**config.mk**
```make
export PLATFORM = ihp-sg13g2
export DESIGN_NAME = add_pipe_core_flat
export DESIGN_NICKNAME = d
export VERILOG_FILES = /design/src/rtl/add_pipe_pkg.sv /design/src/rtl/add_pipe_if.sv /design/src/rtl/add_pipe_stage.sv /design/src/rtl/add_pipe_core.sv /design/src/flat_wrapper.sv
export SDC_FILE = /design/constraint.sdc
export NUM_CORES = 1
export LEC_CHECK = 0
export ABC_AREA = 1
export BUFFER_PORTS_ARGS = -buffer_cell sg13g2_buf_2
export CAP_MARGIN = 15
export CORE_UTILIZATION = 50
export DETAILED_ROUTE_END_ITERATION = 8
export PLACE_DENSITY = 0.78
export REMOVE_ABC_BUFFERS = 1
export SYNTH_ARGS = -nofsm -noshare
export SYNTH_HDL_FRONTEND = slang
export SYNTH_HIERARCHICAL = 1
export SYNTH_SLANG_ARGS = --single-unit
export TNS_END_PERCENT = 50
```
**constraint.sdc**
```tcl
create_clock -name clk -period 1.3 [get_ports clk]
set_clock_uncertainty 0.15 [all_clocks]
set_input_delay 0 -clock clk [delete_from_list [all_inputs] [get_ports clk]]
set_output_delay 0 -clock clk [all_outputs]
set_load 0.02 [all_outputs]
```
**src/rtl/add_pipe_pkg.sv**
```systemverilog
// Shared types and limits for the pipelined add/subtract core.
// The per-stage payload struct depends on WIDTH, so it is declared inside add_pipe_core.
package add_pipe_pkg;

  typedef enum logic {
    OP_ADD = 1'b0,
    OP_SUB = 1'b1
  } add_op_e;

  localparam int MAX_PIPE_STAGES = 8;

endpackage

```
**src/rtl/add_pipe_if.sv**
```systemverilog
// Operand/result bus of add_pipe_core: an input channel and an output channel.
// Handshake: a transfer happens on a rising edge where valid && ready; valid must not depend on ready.
interface add_pipe_if #(
  parameter int WIDTH = 8
);

  logic             in_valid;
  logic             in_ready;
  logic             in_op;
  logic [WIDTH-1:0] ina;
  logic [WIDTH-1:0] inb;

  logic             out_valid;
  logic             out_ready;
  logic [WIDTH:0]   out;
  logic             out_op;

  modport master (
    output in_valid, in_op, ina, inb, out_ready,
    input  in_ready, out_valid, out, out_op
  );

  modport slave (
    input  in_valid, in_op, ina, inb, out_ready,
    output in_ready, out_valid, out, out_op
  );

endinterface

```
**src/rtl/add_pipe_stage.sv**
```systemverilog
// One register slice of the pipeline: a valid bit plus a payload.
// Payload only updates when a valid item is loaded, so it holds its last value across bubbles.
module add_pipe_stage #(
  parameter type payload_t = logic
) (
  input  logic     clk,
  input  logic     rst,
  input  logic     clr,
  input  logic     load,
  input  logic     in_valid,
  input  payload_t in_data,
  output logic     valid_q,
  output payload_t data_q
);

  logic     valid_d;
  payload_t data_d;

  always_comb begin
    valid_d = valid_q;
    data_d  = data_q;
    if (load) begin
      valid_d = in_valid;
      if (in_valid) begin
        data_d = in_data;
      end
    end
    if (clr) begin
      valid_d = 1'b0;
    end
  end

  always_ff @(posedge clk or posedge rst) begin
    if (rst) begin
      valid_q <= 1'b0;
      data_q  <= '0;
    end else begin
      valid_q <= valid_d;
      data_q  <= data_d;
    end
  end

endmodule

```
**src/rtl/add_pipe_core.sv**
```systemverilog
// Pipelined WIDTH-bit adder/subtractor with valid/ready on both sides and a handshake counter.
// Arithmetic happens once at stage 0; later stages only move data, collapsing bubbles.
module add_pipe_core
  import add_pipe_pkg::*;
#(
  parameter int WIDTH       = 8,
  parameter int PIPE_STAGES = 2,
  parameter int CNT_W       = 16
) (
  input  logic             clk,
  input  logic             rst,
  input  logic             clr,
  add_pipe_if.slave        bus,
  output logic [CNT_W-1:0] txn_cnt
);

  if (PIPE_STAGES < 1 || PIPE_STAGES > MAX_PIPE_STAGES) begin : g_bad_stages
    $error("add_pipe_core: PIPE_STAGES must be in 1..%0d", MAX_PIPE_STAGES);
  end
  if (WIDTH < 1 || CNT_W < 1) begin : g_bad_width
    $error("add_pipe_core: WIDTH and CNT_W must be at least 1");
  end

  typedef struct packed {
    add_op_e        op;
    logic [WIDTH:0] result;
  } payload_t;

  logic [PIPE_STAGES-1:0] v;
  logic [PIPE_STAGES-1:0] load;
  logic [PIPE_STAGES-1:0] up_valid;
  payload_t               data     [PIPE_STAGES];
  payload_t               up_data  [PIPE_STAGES];

  logic       in_ready;
  logic       accept;
  logic       out_hs;
  payload_t   s0_d;
  add_op_e    in_op_e;
  logic [WIDTH:0] a_ext;
  logic [WIDTH:0] b_ext;

  logic [CNT_W-1:0] cnt_q;
  logic [CNT_W-1:0] cnt_d;

  // Ready chain from the output back: a stage may load if it is empty or everything after it moves.
  always_comb begin
    logic nxt;
    load = '0;
    nxt  = bus.out_ready;
    for (int k = PIPE_STAGES - 1; k >= 0; k--) begin
      load[k] = !v[k] || nxt;
      nxt     = load[k];
    end
  end

  assign in_ready = load[0] && !clr;
  assign accept   = bus.in_valid && in_ready;

  always_comb begin
    in_op_e = add_op_e'(bus.in_op);
    a_ext   = {1'b0, bus.ina};
    b_ext   = {1'b0, bus.inb};
    s0_d.op = in_op_e;
    case (in_op_e)
      OP_ADD:  s0_d.result = a_ext + b_ext;
      default: s0_d.result = a_ext - b_ext;
    endcase
  end

  for (genvar k = 0; k < PIPE_STAGES; k++) begin : g_stage
    if (k == 0) begin : g_head
      assign up_valid[k] = accept;
      assign up_data[k]  = s0_d;
    end else begin : g_body
      assign up_valid[k] = v[k-1];
      assign up_data[k]  = data[k-1];
    end

    add_pipe_stage #(
      .payload_t (payload_t)
    ) u_stage (
      .clk      (clk),
      .rst      (rst),
      .clr      (clr),
      .load     (load[k]),
      .in_valid (up_valid[k]),
      .in_data  (up_data[k]),
      .valid_q  (v[k]),
      .data_q   (data[k])
    );
  end

  assign bus.in_ready  = in_ready;
  assign bus.out_valid = v[PIPE_STAGES-1];
  assign bus.out       = data[PIPE_STAGES-1].result;
  assign bus.out_op    = data[PIPE_STAGES-1].op;

  assign out_hs = bus.out_valid && bus.out_ready;

  // A handshake coinciding with clr completes downstream but is not counted.
  always_comb begin
    cnt_d = cnt_q;
    if (clr) begin
      cnt_d = '0;
    end else if (out_hs) begin
      cnt_d = cnt_q + 1'b1;
    end
  end

  always_ff @(posedge clk or posedge rst) begin
    if (rst) begin
      cnt_q <= '0;
    end else begin
      cnt_q <= cnt_d;
    end
  end

  assign txn_cnt = cnt_q;

endmodule

```
**src/flat_wrapper.sv**
```systemverilog
// flat-port wrapper written by rule: the top's interface ports become plain ports
module add_pipe_core_flat import add_pipe_pkg::*;
#(
  parameter int WIDTH       = 8,
  parameter int PIPE_STAGES = 2,
  parameter int CNT_W       = 16
)
  (clk, rst, clr, txn_cnt, bus_in_valid, bus_in_op, bus_ina, bus_inb, bus_out_ready, bus_in_ready, bus_out_valid, bus_out, bus_out_op);
  add_pipe_if #(.WIDTH(WIDTH)) bus_i ();
  input  logic clk;
  input  logic rst;
  input  logic clr;
  output logic [CNT_W-1:0] txn_cnt;
  input wire logic [$bits(bus_i.in_valid)-1:0] bus_in_valid;
  input wire logic [$bits(bus_i.in_op)-1:0] bus_in_op;
  input wire logic [$bits(bus_i.ina)-1:0] bus_ina;
  input wire logic [$bits(bus_i.inb)-1:0] bus_inb;
  input wire logic [$bits(bus_i.out_ready)-1:0] bus_out_ready;
  output wire logic [$bits(bus_i.in_ready)-1:0] bus_in_ready;
  output wire logic [$bits(bus_i.out_valid)-1:0] bus_out_valid;
  output wire logic [$bits(bus_i.out)-1:0] bus_out;
  output wire logic [$bits(bus_i.out_op)-1:0] bus_out_op;
  assign bus_i.in_valid = bus_in_valid;
  assign bus_i.in_op = bus_in_op;
  assign bus_i.ina = bus_ina;
  assign bus_i.inb = bus_inb;
  assign bus_i.out_ready = bus_out_ready;
  assign bus_in_ready = bus_i.in_ready;
  assign bus_out_valid = bus_i.out_valid;
  assign bus_out = bus_i.out;
  assign bus_out_op = bus_i.out_op;
  add_pipe_core #(.WIDTH(WIDTH), .PIPE_STAGES(PIPE_STAGES), .CNT_W(CNT_W)) u_core (.clk(clk), .rst(rst), .clr(clr), .bus(bus_i), .txn_cnt(txn_cnt));
endmodule
```
==> results of run 1 <==
## synth_stat cells
cell type	number	area (um^2)
buf_1	1	7.26
dfrbpq_1	38	1860
nand3b_1	2	25.4
inv_8	1	18.1
and2_1	1	9.07
nor2b_2	2	25.4
buf_8	4	94.3
and3_1	3	38.1
o21ai_1	6	54.4
xnor2_1	7	102
xor2_1	13	189
nor2_2	3	32.7
nand2b_1	3	27.2
nor2_1	18	131
nor3_1	13	118
nand2_2	18	196
nor4_1	1	10.9
nand3_1	27	245
inv_1	17	92.5
nor2b_1	7	63.5
nand2_1	55	399
nor3_2	2	32.7
a21oi_1	8	72.6
inv_2	2	14.5
## cells in the final DEF, fill, tap and decap left out, types with 9 or more instances in the layout
cell and n:
buf_1 69, buf_2 56, nand2_1 55, dfrbpq_1 38
nand3_1 27, inv_1 18, nor2_1 18, nand2_2 18
xor2_1 13, nor3_1 11, buf_4 9
## how the worst min path moves through the flow
stage / start / endpoint / slack, ns / cells past startpoint
2_1_floorplan: clr / u_core/txn_cnt[14]$_DFFE_PP0P_ / -0.09 / 1
3_3_place_gp: clr / u_core/txn_cnt[1]$_DFFE_PP0P_ / 0.05 / 2
3_5_place_dp: clr / u_core/txn_cnt[1]$_DFFE_PP0P_ / 0.05 / 2
4_1_cts: bus_inb[7] / u_core/g_stage[0].u_stage/data_q[8]$_DFFE_PP0P_ / 0.002 / 6
5_1_grt: bus_inb[7] / u_core/g_stage[0].u_stage/data_q[8]$_DFFE_PP0P_ / 0.02 / 6
6_report: bus_inb[7] / u_core/g_stage[0].u_stage/data_q[8]$_DFFE_PP0P_ / 0.009 / 6
## cell type report
class | count | area share [%]
sequential | 38 | 36.9
multi-input combinational | 189 | 35.9
timing repair buffer | 131 | 21.9
clock buffer | 9 | 2.59
inverter | 20 | 2.51
clock inverter | 2 | 0.216
## stage by stage
step           setup slack (ns)  hold slack, ns
3_3_place_gp             -0.171          0.0458
4_1_cts                  -0.170         0.00179
2_1_floorplan            -0.241         -0.0937
3_5_place_dp             -0.243          0.0457
6_report                 -0.273         0.00894
5_1_grt                  -0.420          0.0174
## cells by family after synthesis
group,count (synthesis),synth area share [%]
and+or+nand+nor,155,35.1
DFF,38,48.2
buffers and inverters,25,5.88
xor gates and xnor gates,20,7.52
AOI/OAI and AO/OA,14,3.29
## tightest hold or removal path, stage by stage
cell and delay, ns:
buf_2 0.06, o21ai_1 0.08, nand3_1 0.06, nand2_2 0.05, nand3_1 0.04, nand2_1 0.04
## power by group through the flow
stage | logic (mW) | registers (mW) | clock network, mW
after floorplan | 0.218 | 1.88 | 0
after global placement | 0.426 | 1.84 | 0
after detailed placement | 0.436 | 1.84 | 0
after CTS | 0.451 | 1.82 | 0.519
after global routing | 0.498 | 1.83 | 0.555
final | 0.448 | 1.82 | 0.502
## sequential cells by signal, summed over array words and instances (netlist names)
name / cells
u_core/txn_cnt: 16
u_core/g_stage.u_stage/data_q: 20
u_core/g_stage.u_stage/valid_q: 2
## routing by layer
layer / vias up / global-route usage (%)
Metal2: 838 / 17.1
Metal5: - / 0
Metal1: 1114 / -
Metal4: 0 / 0.246
Metal3: 28 / 9.77
## what timing repair did
action                                  4_1_cts  5_1_grt
hold endpoints to repair                     17        0
setup buffers                                15        6
hold buffers                                  7        0
gates resized for setup                       3       12
endpoints found under the setup margin        7       19
pin swaps                                     2        4
==> out/metrics.yaml, run 1 <==
finish:
  register_area_mm2: 0.00186
  num_antenna_cells: 0
  multiInputGateArea_mm2: 0.00181
  finalInstanceArea_mm2: 0.00505
  final_cells: 389
  postLayoutCoreUtil_pct: 69.5
  drive_above_1_share_pct: 26.2
  syn2layout_area_growth_pct: 30.9
  fillers: 369
  nNetsFinal: 411
worst_setup_path:
  arrival_ns: 1.52
  worstSetupPathDepth: 13
  critical_path_required_ns: 1.25
  critPathMaxStageDelay_ns: 0.19
  path_buf_inv: 3
  crit_family: "simple AND/OR/NAND/NOR gates"
  rrSetupSlack_ns: -0.27
  crit_fanout: 2
  cp-start-kind: "flop"
  cp-endpoint: "u_core/txn_cnt[13]$_DFFE_PP0P_"
  endpoint_kind: "flop"
  r2r_start: "u_core/txn_cnt[0]$_DFFE_PP0P_"
  crit_chain: "nand3_1 > nand3b_1 > nor2_2 > inv_2 > nor2_2 > inv_2 > nor3_2 > nand2_2 > nor2b_2 > and3_1 > and3_1 > buf_1 > nor3_2"
  reg2reg_to: "u_core/txn_cnt[13]$_DFFE_PP0P_"
  cp_slowest_cell: "dfrbpq_1"
  startpoint: "u_core/txn_cnt[0]$_DFFE_PP0P_"
  reg2reg_depth: 13
  worstSetupPathType: "flop to flop"
route:
  highest_layer: "Metal4"
  drt-total-wl_mm: 7.06
  drcViolationCount: 0
  dr_total_vias: 1980
  avgRoutedWirePerCell_um: 18.2
  wl_metal3_mm: 2.97
  wl_metal4_um: 192
  drt-initial-drc-count: 82
  drtPass1Iterations: 4
  ant_nets: 0
  drt-metal2-wl_mm: 3.90
  viasPerCell: 5.09
floorplan:
  coreArea_mm2: 0.00726
  nWellTaps: 0
  die_x_um: 123
  die_h_um: 123
  initial_core_util_pct: 53.1
  die-area_mm2: 0.0151
  rows: 22
  ios: 50
clocking:
  cts_buffers: 9
  clkSinkCount: 38
  clockBufferDepth: 2
  cts_tree: "built"
  h-tree-depth: 3
  cts-root-buf: "buf_4"
  clk_pin_slew_worst_paths_ns: 0.04
  clock_latency_ns: 0.22
sta:
  setup_viol: 11
  slew_violations: 0
  rsz0062_at_grt: "yes"
  finalSetupTns_ns: -1.51
  relSlewSlack_pct: 90.9
  setup_slack_ns: -0.273
  worst_pin_slew_ns: 0.228
  hold_violations: 0
  fmax_mhz: 636
  fin_crit_sh_pct: 121
  fanout_violations: 0
  fin_crit_ns: 1.57
synth:
  ys_seq_area_share_pct: 48.2
  ys_seq_elements: 38
  synth_cell_types: 24
  yosys_warnings: 6
  syn_avg_cell_area_um2: 15.3
  synth_cells: 252
  syn_area_mm2: 0.00386
pwr:
  p_sw_share_pct: 19.1
  p_total_mw: 2.77
  pwr-share-clk_pct: 18.1
  p_int_mw: 2.24
  p_per_area_mw_per_mm2: 549
  p_switching_mw: 0.529
  combPwrFrac_pct: 16.2
  ir_drop_v: 0.00548
  leakage_nw: 164
  seqPwrFrac_pct: 65.7
placed_design:
  dpl_cell_area_mm2: 0.00463
  hpwl_mm: 5.44
  place_inst: 355
  io_buffers: 49
  globalplace.congestion: 0.513
grt:
  grt_usage_pct: 6.53
  grt_pass1_wl_mm: 11.5
  grt-ovfl-total: 0
  first_global_vias: 2058
  grt_max_degree: 9
  antenna_found_initial: 0
status:
  status: "finished with violations"
  failed_checks: "setup timing"
run:
  maxCapViolCount: 0
hold_path:
  hold_path_class: "primary input to flop"
(Power assumes the default switching activity.)
==> run 2: changes to the inputs <==
CORE_UTILIZATION = 51   (was 50)
CTS_BUF_LIST = sg13g2_buf_8   (was default)
PLACE_DENSITY = 0.79   (was 0.78)
==> run 2 against run 1 <==
The run still ends with setup timing unresolved. Wire length rose by 15%. Register-to-register slack better by 0.02 ns. Via count grew 10%. Power grew 12%. Utilization is 6.1 points higher. Combinational power grew 3%. Critical path depth did not move. Hold slack gained 0.038 ns. Non-clock buffer count increased by 25. Die area decreased by 1.4%. Sequential share of layout area is 2.6 points lower.
==> out/metrics.yaml, run 2 (same netlist as run 1, synthesis figures left out) <==
route:
  drcViolationCount: 0
  drtPass1Iterations: 4
  drt-initial-drc-count: 160
  ant_nets: 0
  dr_total_vias: 2183
  viasPerCell: 5.27
  drt-total-wl_mm: 8.13
  avgRoutedWirePerCell_um: 19.6
grt:
  grt_usage_pct: 7.39
  grt_pass1_wl_mm: 12.2
  grt-ovfl-total: 0
  grt_max_degree: 9
  antenna_found_initial: 0
  first_global_vias: 2055
worst_setup_path:
  worstSetupPathType: "flop to flop"
  arrival_ns: 1.45
  crit_fanout: 2
  endpoint_kind: "flop"
  critical_path_required_ns: 1.19
  startpoint: "u_core/txn_cnt[2]$_DFFE_PP0P_"
  reg2reg_to: "u_core/txn_cnt[13]$_DFFE_PP0P_"
  cp-endpoint: "u_core/txn_cnt[13]$_DFFE_PP0P_"
  cp-start-kind: "flop"
  rrSetupSlack_ns: -0.25
  r2r_start: "u_core/txn_cnt[2]$_DFFE_PP0P_"
  reg2reg_depth: 13
clocking:
  cts_buffers: 9
  clock_latency_ns: 0.17
  cts_tree: "built"
  clk_pin_slew_worst_paths_ns: 0.03
  clockBufferDepth: 2
  cts-root-buf: "buf_8"
  h-tree-depth: 3
  clkSinkCount: 38
sta:
  rsz0062_at_grt: "yes"
  setup_slack_ns: -0.253
  fmax_mhz: 644
  setup_viol: 18
  finalSetupTns_ns: -2.21
  fin_crit_sh_pct: 119
  worst_pin_slew_ns: 0.234
  fin_crit_ns: 1.55
  relSlewSlack_pct: 90.7
  fanout_violations: 0
  slew_violations: 0
  hold_violations: 0
floorplan:
  die_h_um: 122
  coreArea_mm2: 0.00719
  nWellTaps: 0
  ios: 50
  rows: 22
  die_x_um: 122
  die-area_mm2: 0.0149
  initial_core_util_pct: 53.7
finish:
  postLayoutCoreUtil_pct: 75.6
  top_register: "u_core/g_stage.u_stage/data_q"
  num_antenna_cells: 0
  nNetsFinal: 436
  final_cell_mix: "91 x buf_1, 55 x buf_2, 54 x nand2_1, 38 x dfrbpq_1, 27 x nand3_1"
  drive_above_1_share_pct: 27.5
  syn2layout_area_growth_pct: 40.8
  layout_commonest_cell: "buf_1"
  largest_register_ffs: 20
run:
  maxCapViolCount: 0
status:
  failed_checks: "setup timing"
  status: "finished with violations"
pwr:
  p_total_mw: 3.11
  ir_drop_v: 0.0105
  p_per_area_mw_per_mm2: 573
  leakage_nw: 155
placed_design:
  globalplace.congestion: 0.513
  io_buffers: 49
  hpwl_mm: 5.59
hold_path:
  hold_path_class: "primary input to flop"
## run 2: cell type report
cell class / instances / area [um^2]
Clock buffer: 9 / 212
Clock inverter: 2 / 10.9
Fill cell: 296 / 1750
Inverter: 20 / 129
Multi-Input combinational cell: 189 / 1840
Sequential cell: 38 / 1860
Timing Repair Buffer: 156 / 1380
## run 2: layer usage
layer	up-vias	track usage (%)	wire (um)
Metal1	1165	-	-
Metal2	959	20.0	4510
Metal3	59	10.2	3180
Metal4	0	0.643	438
Metal5	-	0	0
## run 2: worst min path at each step
stage	start	to	slack, ns	cells past startpoint
floorplan	clr	u_core/txn_cnt[14]$_DFFE_PP0P_	-0.09	1
global placement	clr	u_core/txn_cnt[1]$_DFFE_PP0P_	0.02	2
detailed placement	clr	u_core/txn_cnt[2]$_DFFE_PP0P_	0.02	2
CTS	bus_ina[0]	u_core/g_stage[0].u_stage/data_q[1]$_DFFE_PP0P_	0.03	6
global route	bus_inb[0]	u_core/g_stage[0].u_stage/data_q[0]$_DFFE_PP0P_	0.07	5
finish	bus_inb[7]	u_core/g_stage[0].u_stage/data_q[8]$_DFFE_PP0P_	0.05	6
## run 2: what timing repair did
action | 4_1_cts | 5_1_grt
endpoints found under the hold margin | 13 | 0
hold buffers | 5 | 0
setup buffers | 24 | 49
resized for setup | 7 | 29
pin swaps | 6 | 12
endpoints found under the setup margin | 7 | 22
## run 2: where the power goes
group	internal, mW	total, mW	switching [mW]
combinational	0.219	0.463	0.243
clock	0.512	0.821	0.309
sequential	1.78	1.83	0.0508
## run 2: worst max-delay path, stage by stage, from the launching register on
cell and delay, ns:
dfrbpq_1 0.18, nand3_1 0.12, nand3b_1 0.16, nor2_2 0.09, inv_2 0.05, nor2_2 0.06
inv_2 0.04, nor3_2 0.09, nand2_2 0.07, nor2b_2 0.05, and3_1 0.11, and3_1 0.13
buf_2 0.09, nor3_2 0.03
## run 2: per-stage QoR
stage          worst slack, ns  hold WS, ns  instances  instance area (um^2)
5_1_grt                 -0.368       0.0727        414                  5430
3_5_place_dp            -0.227       0.0227        356                  4640
2_1_floorplan           -0.241      -0.0937        247                  3760
4_1_cts                 -0.186       0.0310        396                  5150
6_report                -0.253       0.0470        414                  5430
3_3_place_gp            -0.162       0.0198        356                  4640
==> run 3: changes to the inputs <==
PLACE_DENSITY = default   (was 0.79)
PLACE_DENSITY_LB_ADDON = 0.12   (was default)
==> run 3 against run 2 <==
The run still ends with setup timing unresolved. Sequential power about the same. Die area stayed put. Power increased by 1.5%. Global-route usage is 0.55 points higher. Largest power group unchanged. Final area rose by 1.7%. Fmax fell by 1.1%. Clock power shrank 1%. Flip-flop and latch count unchanged. Critical endpoint unchanged. Critical path type unchanged. Setup slack worse by 0.016 ns.
==> out/metrics.yaml, run 3 (same netlist as run 1, synthesis figures left out) <==
status:
  status: "finished with violations"
  failed_checks: "setup timing"
sta:
  fin_crit_sh_pct: 121
  hold_violations: 0
  fanout_violations: 0
  setup_slack_ns: -0.269
  fin_crit_ns: 1.57
  relSlewSlack_pct: 90.6
  fmax_mhz: 637
  rsz0062_at_grt: "yes"
  slew_violations: 0
  worst_pin_slew_ns: 0.236
  setup_viol: 16
route:
  viasPerCell: 5.12
  ant_nets: 0
  drt-initial-drc-count: 85
  drt-total-wl_mm: 8.18
  drcViolationCount: 0
  dr_total_vias: 2191
  drtPass1Iterations: 4
  avgRoutedWirePerCell_um: 19.1
clocking:
  cts_tree: "built"
  clkSinkCount: 38
  h-tree-depth: 3
  cts_buffers: 9
  clk_pin_slew_worst_paths_ns: 0.03
  clockBufferDepth: 2
  cts-root-buf: "buf_8"
  clock_latency_ns: 0.17
worst_setup_path:
  cp-start-kind: "flop"
  r2r_start: "u_core/txn_cnt[2]$_DFFE_PP0P_"
  critical_path_required_ns: 1.20
  critPathMaxStageDelay_ns: 0.18
  crit_family: "simple AND/OR/NAND/NOR gates"
  endpoint_kind: "flop"
  worstSetupPathType: "flop to flop"
  startpoint: "u_core/txn_cnt[2]$_DFFE_PP0P_"
  cp_slowest_cell: "dfrbpq_1"
  arrival_ns: 1.46
  reg2reg_to: "u_core/txn_cnt[13]$_DFFE_PP0P_"
  path_buf_inv: 3
  reg2reg_depth: 13
  rrSetupSlack_ns: -0.27
  crit_chain: "nand3_1 > nand3b_1 > nor2_2 > inv_2 > nor2_2 > inv_2 > nor3_2 > nand2_2 > nor2b_2 > and3_1 > and3_1 > buf_1 > nor3_1"
  crit_fanout: 2
placed_design:
  hpwl_mm: 5.47
  dpl_cell_area_mm2: 0.00471
  place_worst_setup_slack_ns: -0.252
  globalplace.congestion: 0.511
  io_buffers: 49
pwr:
  pwr-share-clk_pct: 25.6
  leakage_nw: 138
  p_sw_share_pct: 19.3
  p_int_mw: 2.55
  ir_drop_v: 0.00361
  seqPwrFrac_pct: 57.8
  p_switching_mw: 0.611
  combPwrFrac_pct: 16.6
  p_per_area_mw_per_mm2: 572
grt:
  grt_max_degree: 9
  grt_pass1_wl_mm: 12.9
  antenna_found_initial: 0
  grt_usage_pct: 7.95
  grt-ovfl-total: 0
  first_global_vias: 2241
finish:
  finalInstanceArea_mm2: 0.00552
  nNetsFinal: 450
  final_cell_mix: "102 x buf_1, 60 x buf_2, 54 x nand2_1, 38 x dfrbpq_1, 27 x nand3_1"
  largest_register_ffs: 20
  postLayoutCoreUtil_pct: 76.9
  multiInputGateArea_mm2: 0.00182
  fillers: 345
  register_area_mm2: 0.00186
  top_register: "u_core/g_stage.u_stage/data_q"
  drive_above_1_share_pct: 26.2
  syn2layout_area_growth_pct: 43.1
  layout_commonest_cell: "buf_1"
  num_antenna_cells: 0
hold_path:
  min_path_cells: 5
  hold_path_class: "primary input to flop"
  hold-path-endpoint: "u_core/g_stage[0].u_stage/data_q[9]$_DFFE_PP0P_"
  min-delay-start: "bus_in_op"
floorplan:
  die-area_mm2: 0.0149
  die_x_um: 122
  ios: 50
  coreArea_mm2: 0.00719
  initial_core_util_pct: 53.7
  die_h_um: 122
  rows: 22
  nWellTaps: 0
run:
  maxCapViolCount: 0
-- run 3: cell types whose count changed in the layout (fill, tap and decap cells not counted), sizes merged --
cell         delta
buf            +15
dlygate4sd3     -1
-- run 3: worst max-delay path by stage --
| stage | endpoint | cells past startpoint |
|---|---|---|
| global placement | u_core/g_stage[0].u_stage/data_q[8]$_DFFE_PP0P_ | 21 |
| finish | u_core/txn_cnt[13]$_DFFE_PP0P_ | 13 |
| floorplan | u_core/txn_cnt[14]$_DFFE_PP0P_ | 13 |
| CTS | u_core/txn_cnt[14]$_DFFE_PP0P_ | 13 |
| global route | u_core/txn_cnt[14]$_DFFE_PP0P_ | 13 |
| detailed placement | u_core/g_stage[0].u_stage/data_q[8]$_DFFE_PP0P_ | 21 |
-- run 3: worst reg2reg max path: stages (launching register included) --
cell and delay (ns):
dfrbpq_1 0.18, nand3_1 0.12, nand3b_1 0.16, nor2_2 0.09
inv_2 0.04, nor2_2 0.07, inv_2 0.04, nor3_2 0.10
nand2_2 0.08, nor2b_2 0.05, and3_1 0.11, and3_1 0.13
buf_1 0.08, nor3_1 0.03
-- run 3: routing by layer --
metal / up-vias / GRT usage [%] / routed length [um]
Metal5: - / 0 / 0
Metal4: 0 / 0.354 / 261
Metal3: 47 / 12.6 / 3490
Metal2: 954 / 19.7 / 4430
Metal1: 1190 / - / -
-- run 3: cell type report --
cell class / count / area share (%)
Clock inverter: 2 / 0.197
Multi-Input combinational cell: 189 / 33.0
Timing Repair Buffer: 170 / 26.9
Sequential cell: 38 / 33.7
Inverter: 20 / 2.30
Clock buffer: 9 / 3.84
-- run 3: per-stage QoR --
step | std cells | setup TNS [ns] | hold WS, ns | power, mW
final | 428 | -2.29 | 0.0323 | 3.16
after global placement | 363 | -0.689 | 0.0226 | 2.27
after floorplan | 247 | -1.67 | -0.0937 | 2.09
after detailed placement | 363 | -0.951 | 0.0285 | 2.28
after CTS | 419 | -0.526 | 0.00825 | 3.15
after global routing | 428 | -4.39 | 0.0503 | 3.28
-- run 3: what timing repair did --
item / CTS / global route
resized for setup: 12 / 19
pin swaps: 14 / 15
hold buffers: 4 / 0
setup buffers: 41 / 34
endpoints found under the hold margin: 13 / 0
setup endpoints to repair: 7 / 20
-- run 3: power groups by stage --
stage	registers [mW]	logic, mW	clock network, mW
floorplan	1.88	0.218	0
global placement	1.84	0.429	0
detailed placement	1.84	0.438	0
CTS	1.83	0.498	0.824
global route	1.84	0.573	0.869
finish	1.83	0.524	0.809
